**config.mk**
```make
export PLATFORM = ihp-sg13g2
export DESIGN_NAME = collision_detector
export DESIGN_NICKNAME = d
export VERILOG_FILES = /design/src/rtl/collision_detector_pkg.sv /design/src/rtl/collision_probe_addr.sv /design/src/rtl/collision_detector.sv
export SDC_FILE = /design/constraint.sdc
export NUM_CORES = 1
export LEC_CHECK = 0
export ABC_AREA = 1
export ABC_CLOCK_PERIOD_IN_PS = 2300
export BUFFER_PORTS_ARGS = -buffer_cell sg13g2_buf_4
export CAP_MARGIN = 10
export CORE_ASPECT_RATIO = 0.7
export CORE_MARGIN = 18
export CORE_UTILIZATION = 58
export CTS_CLUSTER_DIAMETER = 120
export CTS_CLUSTER_SIZE = 8
export DETAILED_ROUTE_END_ITERATION = 16
export PLACE_DENSITY = 0.82
export SYNTH_ARGS = -nofsm -noshare
export SYNTH_HDL_FRONTEND = slang
export SYNTH_SLANG_ARGS = --single-unit
```
**constraint.sdc**
```tcl
create_clock -name clock -period 2.3 [get_ports clock]
set_input_delay 0.46 -clock clock [delete_from_list [all_inputs] [get_ports clock]]
set_output_delay 0.46 -clock clock [all_outputs]
set_load 0.01 [all_outputs]
```
**src/rtl/collision_detector_pkg.sv**
```systemverilog
// Shared constants and encodings for the collision detector and its probe
// address generator.
package collision_detector_pkg;

    localparam int CHAR_X        = 72;
    localparam int CHAR_SIZE     = 16;
    localparam int TILE_SHIFT    = 3;
    localparam int MAP_COLS_LOG2 = 7;
    localparam int MAP_ROWS      = 15;
    localparam int NUM_PROBES    = 8;

    typedef enum logic [1:0] {
        ST_IDLE  = 2'd0,
        ST_PROBE = 2'd1,
        ST_LAST  = 2'd2,
        ST_DONE  = 2'd3
    } state_t;

    typedef enum logic [2:0] {
        PR_DOWN0  = 3'd0,
        PR_DOWN1  = 3'd1,
        PR_UP0    = 3'd2,
        PR_UP1    = 3'd3,
        PR_LEFT0  = 3'd4,
        PR_LEFT1  = 3'd5,
        PR_RIGHT0 = 3'd6,
        PR_RIGHT1 = 3'd7
    } probe_t;

endpackage

```
**src/rtl/collision_probe_addr.sv**
```systemverilog
// Maps a probe index and the latched character position to a tile RAM address,
// flagging probes that fall above or below the map.
module collision_probe_addr
    import collision_detector_pkg::*;
(
    input  logic [2:0]  probe_idx,
    input  logic [9:0]  px,
    input  logic [7:0]  py,
    output logic [10:0] tile_addr,
    output logic        oob
);

    logic [9:0] probe_x;
    logic [8:0] probe_y;
    logic       y_neg;
    logic [5:0] row;
    logic [6:0] col;

    // x wraps naturally in 10 bits; y carries a ninth bit so py+16 cannot alias
    always_comb begin
        probe_x = px;
        probe_y = {1'b0, py};
        y_neg   = 1'b0;
        case (probe_t'(probe_idx))
            PR_DOWN0: begin
                probe_x = px + 10'd1;
                probe_y = {1'b0, py} + 9'(CHAR_SIZE);
            end
            PR_DOWN1: begin
                probe_x = px + 10'(CHAR_SIZE - 2);
                probe_y = {1'b0, py} + 9'(CHAR_SIZE);
            end
            PR_UP0: begin
                probe_x = px + 10'd1;
                probe_y = {1'b0, py} - 9'd1;
                y_neg   = (py == 8'd0);
            end
            PR_UP1: begin
                probe_x = px + 10'(CHAR_SIZE - 2);
                probe_y = {1'b0, py} - 9'd1;
                y_neg   = (py == 8'd0);
            end
            PR_LEFT0: begin
                probe_x = px - 10'd1;
                probe_y = {1'b0, py} + 9'd1;
            end
            PR_LEFT1: begin
                probe_x = px - 10'd1;
                probe_y = {1'b0, py} + 9'(CHAR_SIZE - 2);
            end
            PR_RIGHT0: begin
                probe_x = px + 10'(CHAR_SIZE);
                probe_y = {1'b0, py} + 9'd1;
            end
            PR_RIGHT1: begin
                probe_x = px + 10'(CHAR_SIZE);
                probe_y = {1'b0, py} + 9'(CHAR_SIZE - 2);
            end
            default: ;
        endcase
    end

    assign row       = probe_y[8:TILE_SHIFT];
    assign col       = probe_x[9:TILE_SHIFT];
    assign oob       = y_neg || (row >= 6'(MAP_ROWS));
    assign tile_addr = {row[3:0], col};

endmodule

```
**src/rtl/collision_detector.sv**
```systemverilog
// Probes eight points around the character against the tile map and reports
// which of the four directions are blocked, using an enable/done handshake.
//
// state    | meaning
// ---------|-----------------------------------------------------------
// ST_IDLE  | waiting for enable; position is latched on exit
// ST_PROBE | 8 cycles, issue probe k, capture result of probe k-1
// ST_LAST  | capture probe 7, load all four flags together
// ST_DONE  | done high until enable drops
module collision_detector
    import collision_detector_pkg::*;
(
    input  logic        clock,
    input  logic        reset,
    input  logic        enable,
    input  logic [9:0]  scroll_x,
    input  logic [7:0]  y_position,
    input  logic        tile_solid,
    output logic [10:0] tile_addr,
    output logic        tile_rd,
    output logic        left_blocked,
    output logic        right_blocked,
    output logic        up_blocked,
    output logic        down_blocked,
    output logic        done
);

    state_t      state, state_nxt;
    logic [2:0]  probe_k;
    logic [9:0]  px;
    logic [7:0]  py;
    logic [7:0]  hits;
    logic [7:0]  hits_final;
    logic        oob_prev;
    logic        hit_in;
    logic [10:0] addr_hold;
    logic [10:0] probe_addr;
    logic        probe_oob;

    collision_probe_addr u_probe_addr (
        .probe_idx (probe_k),
        .px        (px),
        .py        (py),
        .tile_addr (probe_addr),
        .oob       (probe_oob)
    );

    always_ff @(posedge clock or posedge reset) begin
        if (reset) state <= ST_IDLE;
        else       state <= state_nxt;
    end

    always_comb begin
        state_nxt = state;
        case (state)
            ST_IDLE:  if (enable) state_nxt = ST_PROBE;
            ST_PROBE: if (probe_k == 3'(NUM_PROBES - 1)) state_nxt = ST_LAST;
            ST_LAST:  state_nxt = ST_DONE;
            ST_DONE:  if (!enable) state_nxt = ST_IDLE;
            default:  state_nxt = ST_IDLE;
        endcase
    end

    // Out-of-bounds slots skip the read; the address bus holds its last value
    always_comb begin
        tile_rd   = 1'b0;
        tile_addr = addr_hold;
        done      = 1'b0;
        case (state)
            ST_PROBE: begin
                tile_rd = !probe_oob;
                if (!probe_oob) tile_addr = probe_addr;
            end
            ST_DONE:  done = 1'b1;
            default:  ;
        endcase
    end

    assign hit_in     = oob_prev | tile_solid;
    assign hits_final = {hit_in, hits[6:0]};

    always_ff @(posedge clock or posedge reset) begin
        if (reset) begin
            probe_k       <= '0;
            px            <= '0;
            py            <= '0;
            hits          <= '0;
            oob_prev      <= 1'b0;
            addr_hold     <= '0;
            left_blocked  <= 1'b0;
            right_blocked <= 1'b0;
            up_blocked    <= 1'b0;
            down_blocked  <= 1'b0;
        end else begin
            if (state == ST_IDLE && enable) begin
                px <= scroll_x + 10'(CHAR_X);
                py <= y_position;
            end
            if (state == ST_PROBE) begin
                probe_k  <= probe_k + 3'd1;
                oob_prev <= probe_oob;
                if (probe_k != 3'd0) hits[probe_k - 3'd1] <= hit_in;
                if (!probe_oob) addr_hold <= probe_addr;
            end else begin
                probe_k <= '0;
            end
            if (state == ST_LAST) begin
                hits[7]       <= hit_in;
                down_blocked  <= hits_final[PR_DOWN0]  | hits_final[PR_DOWN1];
                up_blocked    <= hits_final[PR_UP0]    | hits_final[PR_UP1];
                left_blocked  <= hits_final[PR_LEFT0]  | hits_final[PR_LEFT1];
                right_blocked <= hits_final[PR_RIGHT0] | hits_final[PR_RIGHT1];
            end
        end
    end

endmodule

```
==> key figures, run 1 <==
Pwr
  – Combinational group share of total power: between 40% and 50%
  – Int Power: 2.52 mW
  – Share of power burned in the clock network: 8.5%
  – Lkg Pwr: about 180 nW
  – Peak supply drop: 8450 µV
  – Total power: 3.90 mW
  – Switching part of the total: a little over a third
  – Net switching power: 1.37 mW
  – Seq pwr share: between 40 and 50%
  – Pwr per Cell Area: 623 nW/µm²

GRT
  – First-pass GRT wire length: 16700 µm
  – GR Util Metal3: 15.3%
  – Grt ovf: 0
  – Global routing's busiest layer: Metal2
  – Total track usage: 8.85%
  – Vias in the first global route: 2871
  – Largest net degree at the start of global routing: 9
  – Metal4 Track Usage GR: less than 1%
  – Initial antenna violation count: 0
  – Metal2 usage: 20.5%

Worst setup path
  – Crit start category: flop
  – Worst setup path class: reg2out
  – Reg2Reg Depth: 24
  – Critical Path AT: about 2.0 ns
  – Crit path max fanout: 4
  – Req. time, crit path: 1.84 ns
  – Worst path cell trace: inv_4 -> nor2_2 -> buf_8 -> xnor2_1 -> nand2_2 -> o21ai_1 -> nand2b_2 -> nand2b_2 -> nor2_2 -> o21ai_1 -> nand3_1 -> buf_4 -> buf_1 -> buf_2 -> o21ai_1 -> buf_4
  – Max stage delay on crit path: between 0.2 and 0.25 ns
  – Crit-path most repeated cell: o21ai_1
  – Slowest cell on the critical path: dfrbpq_2
  – Crit. End Element: output port

Timing
  – WHS: between 0.2 and 0.3 ns
  – Pins Over Slew Limit: 0
  – Rel. slew slack: between 80 and 90%
  – RSZ-0062 raised after global routing: yes
  – Final Cycle Share: 109%
  – Setup TNS: -1.97 ns
  – Fin crit period: 2.50 ns
  – Final setup viols: 13
  – Max-fanout violation count: 0
  – Worst clock skew: approximately 0.0092 ns
  – Worst-margin pin slew: roughly 0.32 ns
  – Fmax achieved: 399 MHz
  – PnR worst setup slack: -0.203 ns
  – Final Hold Viols: 0

Clock network
  – Num CTS Buffers: 9
  – Clock sinks: 46
  – CTS tree: built
  – Longest Clk Path Bufs: 2
  – Clock root buffer: buf_4
  – Hold Buf Count CTS: 0
  – Htree depth: 3
  – Clk slew on worst S/H paths: 0.05 ns
  – Clock Latency Late Sink: 0.24 ns

Flow run
  – Max_cap viols: 0

Logic synthesis
  – Sequential area share after synthesis: 43.8%
  – Cell area after synthesis: 5150 µm²
  – Most numerous cell in the Yosys netlist: nand2_1
  – Top post-synthesis cells by area: dfrbpq_1 (44%), nand2_1 (11%), o21ai_1 (7.9%), nor2_1 (7.0%), inv_1 (5.3%)
  – Dominant synthesized flop cell: dfrbpq_1
  – Syn. warnings: 1
  – Synth cell types: 28
  – Synth top area share: 43.8%
  – Post-Synthesis Cells: between 300 and 400
  – Mapped Nets: 407
  – Dominant cell type by area after synthesis: dfrbpq_1
  – Top cells by count, synth: nand2_1 (75), inv_1 (50), nor2_1 (50), dfrbpq_1 (46), o21ai_1 (45)
  – #FFs+latches synth: 46
  – Synthesized area per cell: 13.4 µm²

Drt
  – Detail Route Antenna Nets: 0
  – Via density: ~6
  – Average wire per standard cell: ~21 µm
  – Drt pass-1 iters: 4
  – Drt initial violations: 162
  – Via count: about 2900
  – DRC: 0
  – DRT Wirelength: 10300 µm

Floorplan
  – Overall die area: 17100 µm²
  – DIE WIDTH: 149 µm
  – Die height: 115 µm
  – Starting density of the core: ~60%
  – # rows: 20
  – Tap cells: 0
  – Core area: ~8500 µm²
  – I/O Pins: 39

Cells and area
  – Share of layout cells above drive strength 1: 15.1%
  – Nets: around 500
  – Area occupied by multi-input gates: between 2000 and 3000 µm²
  – Sequential Area: ~2300 µm²
  – Fin util: 73.7%
  – N_diodes: 0
  – Fillers: between 400 and 500
  – Area growth syn-to-layout: 21.5%

Run status
  – Failing checks: negative setup slack
  – Status: finished, violations left

Place
  – # port buffers: 38
  – Final HPWL DP: 7690 µm
  – Placer Congestion: just under 0.5

Worst hold path
  – HP Class: reg2reg
  – Hold path cells: 2
==> layout make-up <==
| cell class | instances | share of cell area (%) |
|---|---|---|
| Multi-Input combinational cell | 281 | 40.3 |
| Sequential cell | 46 | 36.1 |
| Timing Repair Buffer | 93 | 16.9 |
| Inverter | 51 | 4.55 |
| Clock buffer | 9 | 2.09 |
| Clock inverter | 2 | 0.174 |
==> metrics by stage <==
stage,area [µm²],std cells,setup WS [ns]
2_1_floorplan,5150,385,0.397
6_report,6250,482,-0.203
5_1_grt,6250,482,-0.403
4_1_cts,6220,482,-0.0497
3_3_place_gp,5760,438,0.0495
3_5_place_dp,5760,438,-0.0880
==> power by group through the flow <==
stage / Sequential [mW] / Combinational, mW / Clock, mW
after detailed placement: 1.70 / 1.62 / 0
after global placement: 1.69 / 1.58 / 0
after global routing: 1.72 / 2.10 / 0.365
after floorplan: 1.65 / 1.15 / 0
after CTS: 1.68 / 1.80 / 0.327
final: 1.69 / 1.87 / 0.330
==> critical path: cells and delay by family (launching register included) <==
| kind | cells | cell delay, ns |
|---|---|---|
| buf+inv | 6 | 0.55 |
| simple gates | 6 | 0.50 |
| compound gates | 3 | 0.42 |
| flops | 1 | 0.21 |
| xor+xnor | 1 | 0.13 |
==> cell usage in the layout (no fill, tap or decap), types with 5 or more instances in the layout <==
master / n
o21ai_1: 45
buf_8: 6
nand2b_1: 6
dfrbpq_1: 45
nor2b_1: 5
and2_1: 5
nand2_2: 5
buf_1: 43
nor2_1: 48
nor3_1: 6
a21oi_1: 26
a22oi_1: 6
nand2_1: 74
inv_1: 51
buf_2: 7
xnor2_1: 9
mux2_1: 6
buf_4: 46
nand3_1: 22
==> kinds of logic after synthesis <==
group	after synthesis	synth area share, %
multiplexers	6	2.11
XOR/XNOR	13	3.66
AND/OR/NAND/NOR	183	28.6
buffers and inverters	58	7.54
AO/OA/AOI/OAI	79	14.3
flip-flops	46	43.8
==> per-layer routing <==
| metal | part of all wire, % | routed length [µm] |
|---|---|---|
| Metal2 | 47 | 4820 |
| Metal3 | 49 | 5030 |
| Metal4 | 4.2 | 427 |
| Metal5 | 0.058 | 6 |
==> state kept, by name, indices dropped and copies added (netlist names), 2 cells and up <==
| name | flops |
|---|---|
| probe_k | 3 |
| px | 10 |
| py | 8 |
| state | 2 |
| hits | 7 |
| addr_hold | 11 |
==> worst paths after layout <==
check | start | to | slack [ns]
setup / recovery | probe_k[1] | tile_addr[0] | -0.20
hold / removal | hits[1] | hits[1] | 0.30
setup reg to reg | probe_k[1] | addr_hold[1] | -0.12
hold reg to reg | hits[1] | hits[1] | 0.30
max in group asynchronous | reset | left_blocked | 1.28
min in group asynchronous | reset | addr_hold[9] | 0.56
==> timing repair <==
| action | in CTS | in global routing |
|---|---|---|
| gates cloned | 0 | 0 |
| pin swaps | 14 | 11 |
| setup buffers | 35 | 10 |
| endpoints found under the hold margin | 0 | 0 |
| resized for setup | 10 | 10 |
| endpoints found under the setup margin | 12 | 14 |
Note: power is estimated with default switching activity, not from simulation.
==> run 2: changes to the inputs <==
ABC_AREA = not set   (was 1)
CORE_UTILIZATION = 57   (was 58)
SETUP_SLACK_MARGIN = 0.4   (was not set)
==> run 2 against run 1 <==
The flow now finishes without violations. Maximum frequency is 18% higher. First-iteration DRC count down 33%. Global-route usage down 1.7 points. Non-clock buffer count down 2. Utilization fell by 0.21 points. Synthesized cell count is 32% lower. Critical path depth fell by 7. Hold slack worse by 0.0031 ns. Clock skew grew 0.0025 ns. Synthesized area decreased by 10%. Via count shrank 25%.
==> key figures, run 2 <==
Floorplan
  – Die height: 111 µm (was 115 µm)
  – Tap cells: 0 (unchanged)
  – DIE WIDTH: 144 µm (was 149 µm)
  – Overall die area: 16000 µm² (was 17100 µm²)
  – Core area: 7690 µm² (was 8490 µm²)
  – # rows: 19 (was 20)
  – Starting density of the core: 60.1% (was 60.6%)
  – I/O Pins: 39 (unchanged)

Logic synthesis
  – Top cells by count, synth: dfrbpq_1 (46), mux2_1 (27), nand2_1 (25), nor2_1 (18), o21ai_1 (18) (was nand2_1 (75), inv_1 (50), nor2_1 (50), dfrbpq_1 (46), o21ai_1 (45))
  – Sequential area share after synthesis: 48.8% (was 43.8%)
  – Post-Synthesis Cells: 261 (was 385)
  – Synth top area share: 48.8% (was 43.8%)
  – Top post-synthesis cells by area: dfrbpq_1 (49%), mux2_1 (11%), nand2_1 (3.9%), o21ai_1 (3.5%), xnor2_1 (3.1%) (was dfrbpq_1 (44%), nand2_1 (11%), o21ai_1 (7.9%), nor2_1 (7.0%), inv_1 (5.3%))
  – Syn. warnings: 1 (unchanged)
  – Mapped Nets: 283 (was 407)
  – Dominant synthesized flop cell: dfrbpq_1 (unchanged)
  – Dominant cell type by area after synthesis: dfrbpq_1 (unchanged)
  – Most numerous cell in the Yosys netlist: dfrbpq_1 (was nand2_1)
  – Synth cell types: 35 (was 28)
  – Synthesized area per cell: 17.7 µm² (was 13.4 µm²)
  – Cell area after synthesis: 4620 µm² (was 5150 µm²)
  – #FFs+latches synth: 46 (unchanged)

Clock network
  – Num CTS Buffers: 9 (unchanged)
  – Longest Clk Path Bufs: 2 (unchanged)
  – Clock root buffer: buf_4 (unchanged)
  – Clock Latency Late Sink: 0.24 ns (about the same)
  – Htree depth: 3 (unchanged)
  – CTS tree: built (unchanged)
  – Clock sinks: 46 (unchanged)
  – Clk slew on worst S/H paths: 0.05 ns (about the same)

Timing
  – Pins Over Slew Limit: 0 (unchanged)
  – Final setup viols: 0 (was 13)
  – Worst-margin pin slew: 0.346 ns (was 0.323 ns)
  – Worst clock skew: 0.0117 ns (was 0.00919 ns)
  – RSZ-0062 raised after global routing: yes (unchanged)
  – Fin crit period: 2.12 ns (was 2.50 ns)
  – Rel. slew slack: 86.2% (was 87.1%)
  – Final Hold Viols: 0 (unchanged)
  – Fmax achieved: 472 MHz (was 399 MHz)
  – Max-fanout violation count: 0 (unchanged)
  – Setup TNS: 0 ns (was -1.97 ns)
  – Final Cycle Share: 92.1% (was 109%)

Cells and area
  – Reg with most FFs: addr_hold (unchanged)
  – Most frequent cells in the layout: buf_1 (49), buf_4 (43), dfrbpq_1 (41) (was nand2_1 (74), inv_1 (51), nor2_1 (48))
  – N_diodes: 0 (unchanged)
  – Share of layout cells above drive strength 1: 21.4% (was 15.1%)
  – Nets: 373 (was 504)
  – Top flop regs: addr_hold x11, px x10, py x8 (unchanged)
  – Commonest non-fill, non-tap cell in the layout: buf_1 (was nand2_1)
  – Area growth syn-to-layout: 22.3% (was 21.5%)
  – Max FFs per register: 11 (unchanged)

GRT
  – GR Util Metal3: 12.8% (was 15.3%)
  – Total track usage: 7.14% (was 8.85%)
  – First-pass GRT wire length: 13000 µm (was 16700 µm)
  – Global routing's busiest layer: Metal2 (unchanged)
  – Metal4 Track Usage GR: 0% (was 0.255%)
  – Vias in the first global route: 2194 (was 2871)
  – Grt ovf: 0 (unchanged)
  – Largest net degree at the start of global routing: 9 (unchanged)
  – Initial antenna violation count: 0 (unchanged)
  – Metal2 usage: 16.1% (was 20.5%)

Worst setup path
  – Crit path max fanout: 8 (was 4)
  – Critical Path AT: 1.66 ns (was 2.04 ns)
  – Max stage delay on crit path: 0.21 ns (about the same)
  – Worst reg2reg path startpoint: py[3] (was probe_k[1])
  – Reg2Reg Setup Slack: 0.28 ns (was -0.12 ns)
  – Crit. End Element: output port (unchanged)
  – CP Depth: 9 (was 16)
  – Req. time, crit path: 1.84 ns (about the same)
  – Worst path cell trace: buf_2 -> or3_2 -> o21ai_1 -> a221oi_1 -> nand3b_1 -> nand4_1 -> and2_2 -> mux2_1 -> buf_4 (was inv_4 -> nor2_2 -> buf_8 -> xnor2_1 -> nand2_2 -> o21ai_1 -> nand2b_2 -> nand2b_2 -> nor2_2 -> o21ai_1 -> nand3_1 -> buf_4 -> buf_1 -> buf_2 -> o21ai_1 -> buf_4)
  – Reg2Reg Depth: 20 (was 24)
  – Crit start category: flop (unchanged)
  – Delay-heaviest family, CP: simple AND/OR/NAND/NOR gates (was buffers and inverters)
  – Slowest cell on the critical path: or3_2 (was dfrbpq_2)
  – Reg-to-reg critical path endpoint: addr_hold[10] (was addr_hold[1])
  – Worst Path Buf+Inv: 2 (was 6)
  – Worst setup path class: reg2out (unchanged)

Place
  – # port buffers: 38 (unchanged)
  – Placer Congestion: 0.489 (was 0.491)
  – Final HPWL DP: 6120 µm (was 7690 µm)

Drt
  – DRC: 0 (unchanged)
  – DRT Wirelength: 8200 µm (was 10300 µm)
  – Average wire per standard cell: 23.4 µm (was 21.3 µm)
  – Via count: 2148 (was 2856)
  – Drt pass-1 iters: 4 (unchanged)
  – Via density: 6.12 (was 5.93)
  – Drt initial violations: 108 (was 162)
  – Detail Route Antenna Nets: 0 (unchanged)

Worst hold path
  – Worst Min Path Start: oob_prev (was hits[1])
  – Hold path cells: 2 (unchanged)
  – HP Class: reg2reg (unchanged)
  – Worst hold endpoint: oob_prev (was hits[1])

Run status
  – Status: finished, final reports clean (was finished, violations left)

Flow run
  – Max_cap viols: 0 (unchanged)
-- run 2: cell types whose count changed in the layout (fill, tap and decap cells not counted), moves of 11 or more --
cell,change
nand2_1,-49
inv_1,-39
nor2_1,-36
o21ai_1,-27
mux2_1,+21
a21oi_1,-15
nand3_1,-11
-- run 2: layout make-up --
class                   count  area, µm²
flip-flops and latches     46       2260
multi-input cells         193       2190
fillers                   348       2040
repair buffers             91        994
clock buffers               9        131
inverters                  10       54.4
clock inverters             2       10.9
-- run 2: how the worst max path moves through the flow --
stage	from	to	slack [ns]
2_1_floorplan	py[3]	tile_addr[0]	0.47
3_3_place_gp	py[3]	tile_addr[0]	0.25
3_5_place_dp	py[2]	tile_addr[0]	0.20
4_1_cts	py[3]	tile_addr[0]	0.17
5_1_grt	py[3]	tile_addr[0]	0.05
6_report	py[3]	tile_addr[3]	0.18
-- run 2: per-layer routing --
layer   up-vias  wire length (µm)
Metal3       63              3990
Metal5        -                 0
Metal1     1130                 -
Metal2      955              3830
Metal4        0               376
-- run 2: logic make-up after synthesis --
| group | after synthesis | share of synthesized area, % |
|---|---|---|
| AND/OR/NAND/NOR | 106 | 20.9 |
| flip-flops | 46 | 48.8 |
| buffers and inverters | 22 | 4.72 |
| XOR/XNOR | 18 | 5.66 |
| multiplexers | 28 | 11.0 |
| AO/OA/AOI/OAI | 41 | 8.88 |
-- run 2: tightest hold or removal path: cells and delay by family, from the launching register on --
family,cells,cell delay (ns)
DFF,1,0.19
AOI/OAI and AO/OA,1,0.05
buffers and inverters,1,0.03
-- run 2: metrics by stage --
stage                     cell area [µm²]  cells  setup slack (ns)  hold slack [ns]  utilization, %
after detailed placement             5150    307             0.196            0.282            67.0
after floorplan                      4620    261             0.472            0.264               -
after global placement               5150    307             0.252            0.276            67.0
after global routing                 5650    351            0.0525            0.309            73.4
final                                5650    351             0.181            0.294            73.4
after CTS                            5500    337             0.166            0.295            71.5
-- run 2: timing repair --
item	4_1_cts	5_1_grt
gates resized for setup	18	10
endpoints found under the setup margin	12	12
setup buffers	19	14
pin swaps	11	7
hold buffers	0	0
endpoints found under the hold margin	0	0
Power of run 2 is left out: the tool's default activity adds up to more than one toggle a clock period on the data nets, which glitch-free logic cannot reach.
==> run 3: changes to the inputs <==
ABC_CLOCK_PERIOD_IN_PS = 2600   (was 2300)
CELL_PAD_IN_SITES_DETAIL_PLACEMENT = 2   (was not set)
CELL_PAD_IN_SITES_GLOBAL_PLACEMENT = 2   (was not set)
CORE_UTILIZATION = 42   (was 57)
PLACE_DENSITY = 0.88   (was 0.82)
clock period = 2.6 ns   (was 2.3 ns; I/O delays follow)
==> run 3 against run 2 <==
Utilization decreased by 19 points. Largest cell class unchanged. Critical path depth is the same. Clock skew fell by 0.0061 ns.
==> key figures, run 3 (synthesis results as in run 2) <==
Cells and area
  – Share of layout cells above drive strength 1: 22.7% (was 21.4%)
  – Commonest non-fill, non-tap cell in the layout: buf_1 (unchanged)
  – Fillers: 630 (was 348)
  – Top flop regs: addr_hold x11, px x10, py x8 (unchanged)
  – N_diodes: 0 (unchanged)
  – Max FFs per register: 11 (unchanged)
  – Reg with most FFs: addr_hold (unchanged)
  – Area growth syn-to-layout: 23.4% (was 22.3%)
  – Nets: 379 (was 373)
  – Most frequent cells in the layout: buf_1 (48), buf_4 (47), dfrbpq_1 (39) (was buf_1 (49), buf_4 (43), dfrbpq_1 (41))

GRT
  – Vias in the first global route: 2397 (was 2194)
  – Largest net degree at the start of global routing: 9 (unchanged)
  – Total track usage: 6.92% (was 7.14%)
  – Grt ovf: 0 (unchanged)
  – First-pass GRT wire length: 15900 µm (was 13000 µm)
  – Initial antenna violation count: 0 (unchanged)

Drt
  – Drt pass-1 iters: 4 (unchanged)
  – DRC: 0 (unchanged)
  – Average wire per standard cell: 29.7 µm (was 23.4 µm)
  – Detail Route Antenna Nets: 0 (unchanged)
  – Drt initial violations: 121 (was 108)
  – WL Metal3: 4780 µm (was 3990 µm)
  – DR WL Metal4: 199 µm (was 376 µm)
  – DRT Wirelength: 10600 µm (was 8200 µm)
  – Via count: 2278 (was 2148)
  – Via density: 6.38 (was 6.12)
  – WL Metal2: 5630 µm (was 3830 µm)

Clock network
  – CTS tree: built (unchanged)
  – Clk slew on worst S/H paths: 0.05 ns (about the same)
  – Clock sinks: 46 (unchanged)
  – Htree depth: 3 (unchanged)
  – Num CTS Buffers: 9 (unchanged)
  – Clock Latency Late Sink: 0.24 ns (about the same)
  – Hold Buf Count CTS: 0 (unchanged)
  – Clock root buffer: buf_4 (unchanged)
  – Longest Clk Path Bufs: 2 (unchanged)

Timing
  – Final setup viols: 0 (unchanged)
  – Rel. slew slack: 90.6% (was 86.2%)
  – WHS: 0.288 ns (was 0.294 ns)
  – Setup TNS: 0 ns (unchanged)
  – Max-fanout violation count: 0 (unchanged)
  – Worst-margin pin slew: 0.235 ns (was 0.346 ns)
  – Fmax achieved: 433 MHz
  – Final Hold Viols: 0 (unchanged)
  – Pins Over Slew Limit: 0 (unchanged)
  – RSZ-0062 raised after global routing: yes (unchanged)
  – Fin crit period: 2.31 ns
  – Final Cycle Share: 88.9%
  – Worst clock skew: 0.00561 ns (was 0.0117 ns)

Place
  – Final HPWL DP: 7460 µm (was 6120 µm)
  – Placer Congestion: 0.485 (was 0.489)
  – # port buffers: 38 (unchanged)

Worst hold path
  – HP Class: reg2reg (unchanged)
  – Worst hold endpoint: addr_hold[10] (was oob_prev)
  – Hold path cells: 2 (unchanged)
  – Worst Min Path Start: addr_hold[10] (was oob_prev)

Worst setup path
  – Critical Path AT: 1.79 ns (was 1.66 ns)
  – Max stage delay on crit path: 0.23 ns (was 0.21 ns)
  – Crit. End Element: output port (unchanged)
  – Slowest cell on the critical path: dfrbpq_2 (was or3_2)
  – Crit start category: flop (unchanged)
  – Reg2Reg Setup Slack: 0.34 ns (was 0.28 ns)
  – Crit-path most repeated cell: nand4_1
  – Crit path max fanout: 8 (unchanged)
  – Req. time, crit path: 2.08 ns (was 1.84 ns)
  – Reg2Reg Depth: 22 (was 20)
  – Worst path cell trace: and2_1 -> nor2_2 -> nand4_1 -> nand3b_1 -> nand4_1 -> and2_2 -> buf_8 -> mux2_1 -> buf_4 (was buf_2 -> or3_2 -> o21ai_1 -> a221oi_1 -> nand3b_1 -> nand4_1 -> and2_2 -> mux2_1 -> buf_4)
  – Delay-heaviest family, CP: simple AND/OR/NAND/NOR gates (unchanged)
  – Worst reg2reg path startpoint: py[3] (unchanged)
  – Reg-to-reg critical path endpoint: addr_hold[7] (was addr_hold[10])
  – Worst setup path class: reg2out (unchanged)
  – Worst Path Buf+Inv: 2 (unchanged)

Floorplan
  – Die height: 124 µm (was 111 µm)
  – I/O Pins: 39 (unchanged)
  – DIE WIDTH: 161 µm (was 144 µm)
  – Starting density of the core: 44.5% (was 60.1%)
  – Core area: 10400 µm² (was 7690 µm²)
  – Overall die area: 20000 µm² (was 16000 µm²)
  – # rows: 22 (was 19)
  – Tap cells: 0 (unchanged)

Run status
  – Status: finished, final reports clean (unchanged)

Flow run
  – Max_cap viols: 0 (unchanged)
## run 3: cell types whose count changed in the layout (fill, tap and decap cells not counted), moves of 2 or more
cell / change
buf_8: -2
buf_2: +5
nor2_1: +3
dfrbpq_1: -2
a21oi_2: +3
buf_4: +4
nor2_2: -3
a21oi_1: -3
dfrbpq_2: +2
## run 3: metal layers
metal,GRT usage (%),vias up,share of wire (%)
Metal1,-,1137,-
Metal3,11.4,40,45
Metal4,0,0,1.9
Metal2,17.0,1101,53
Metal5,0,-,0
## run 3: area by class of cell
class / instances / area [µm²] / area share (%)
Clock inverter: 2 / 10.9 / 0.191
Timing Repair Buffer: 97 / 1040 / 18.3
Multi-Input combinational cell: 193 / 2190 / 38.5
Clock buffer: 9 / 131 / 2.29
Sequential cell: 46 / 2270 / 39.8
Inverter: 10 / 54.4 / 0.955
## run 3: worst register-to-register path, stage delays in order (launching register included)
cell,delay (ns)
dfrbpq_2,0.20
buf_4,0.10
or3_2,0.21
o21ai_1,0.10
a221oi_1,0.10
nand3b_1,0.19
buf_1,0.12
buf_1,0.07
buf_2,0.09
nand3_1,0.06
a21oi_2,0.07
a21oi_2,0.10
buf_1,0.09
buf_1,0.07
buf_1,0.06
buf_1,0.06
buf_1,0.07
buf_1,0.08
buf_1,0.06
buf_1,0.07
buf_1,0.06
buf_1,0.06
buf_1,0.06
## run 3: worst max-delay path by stage
stage / slack, ns / cells after the start / end / start
final: 0.29 / 9 / tile_addr[2] / probe_k[0]
after global routing: 0.14 / 9 / tile_addr[2] / probe_k[0]
after CTS: 0.36 / 9 / tile_addr[2] / py[1]
after detailed placement: 0.24 / 10 / tile_addr[2] / py[3]
after global placement: 0.32 / 10 / tile_addr[5] / py[3]
after floorplan: 0.71 / 9 / tile_addr[0] / py[3]
## run 3: per-stage QoR
step	utilization [%]	setup slack, ns	instances	cell area (µm²)
5_1_grt	54.9	0.142	357	5700
6_report	54.9	0.288	357	5700
4_1_cts	53.0	0.356	337	5500
3_3_place_gp	49.7	0.317	308	5160
2_1_floorplan	-	0.712	261	4620
3_5_place_dp	49.7	0.236	308	5160
## run 3: repair_timing
item	in CTS	in global routing
resized for setup	18	13
setup endpoints to repair	11	12
setup buffers	18	20
hold endpoints to repair	0	0
pin swaps	8	9
Power of run 3 is left out for the same reason.
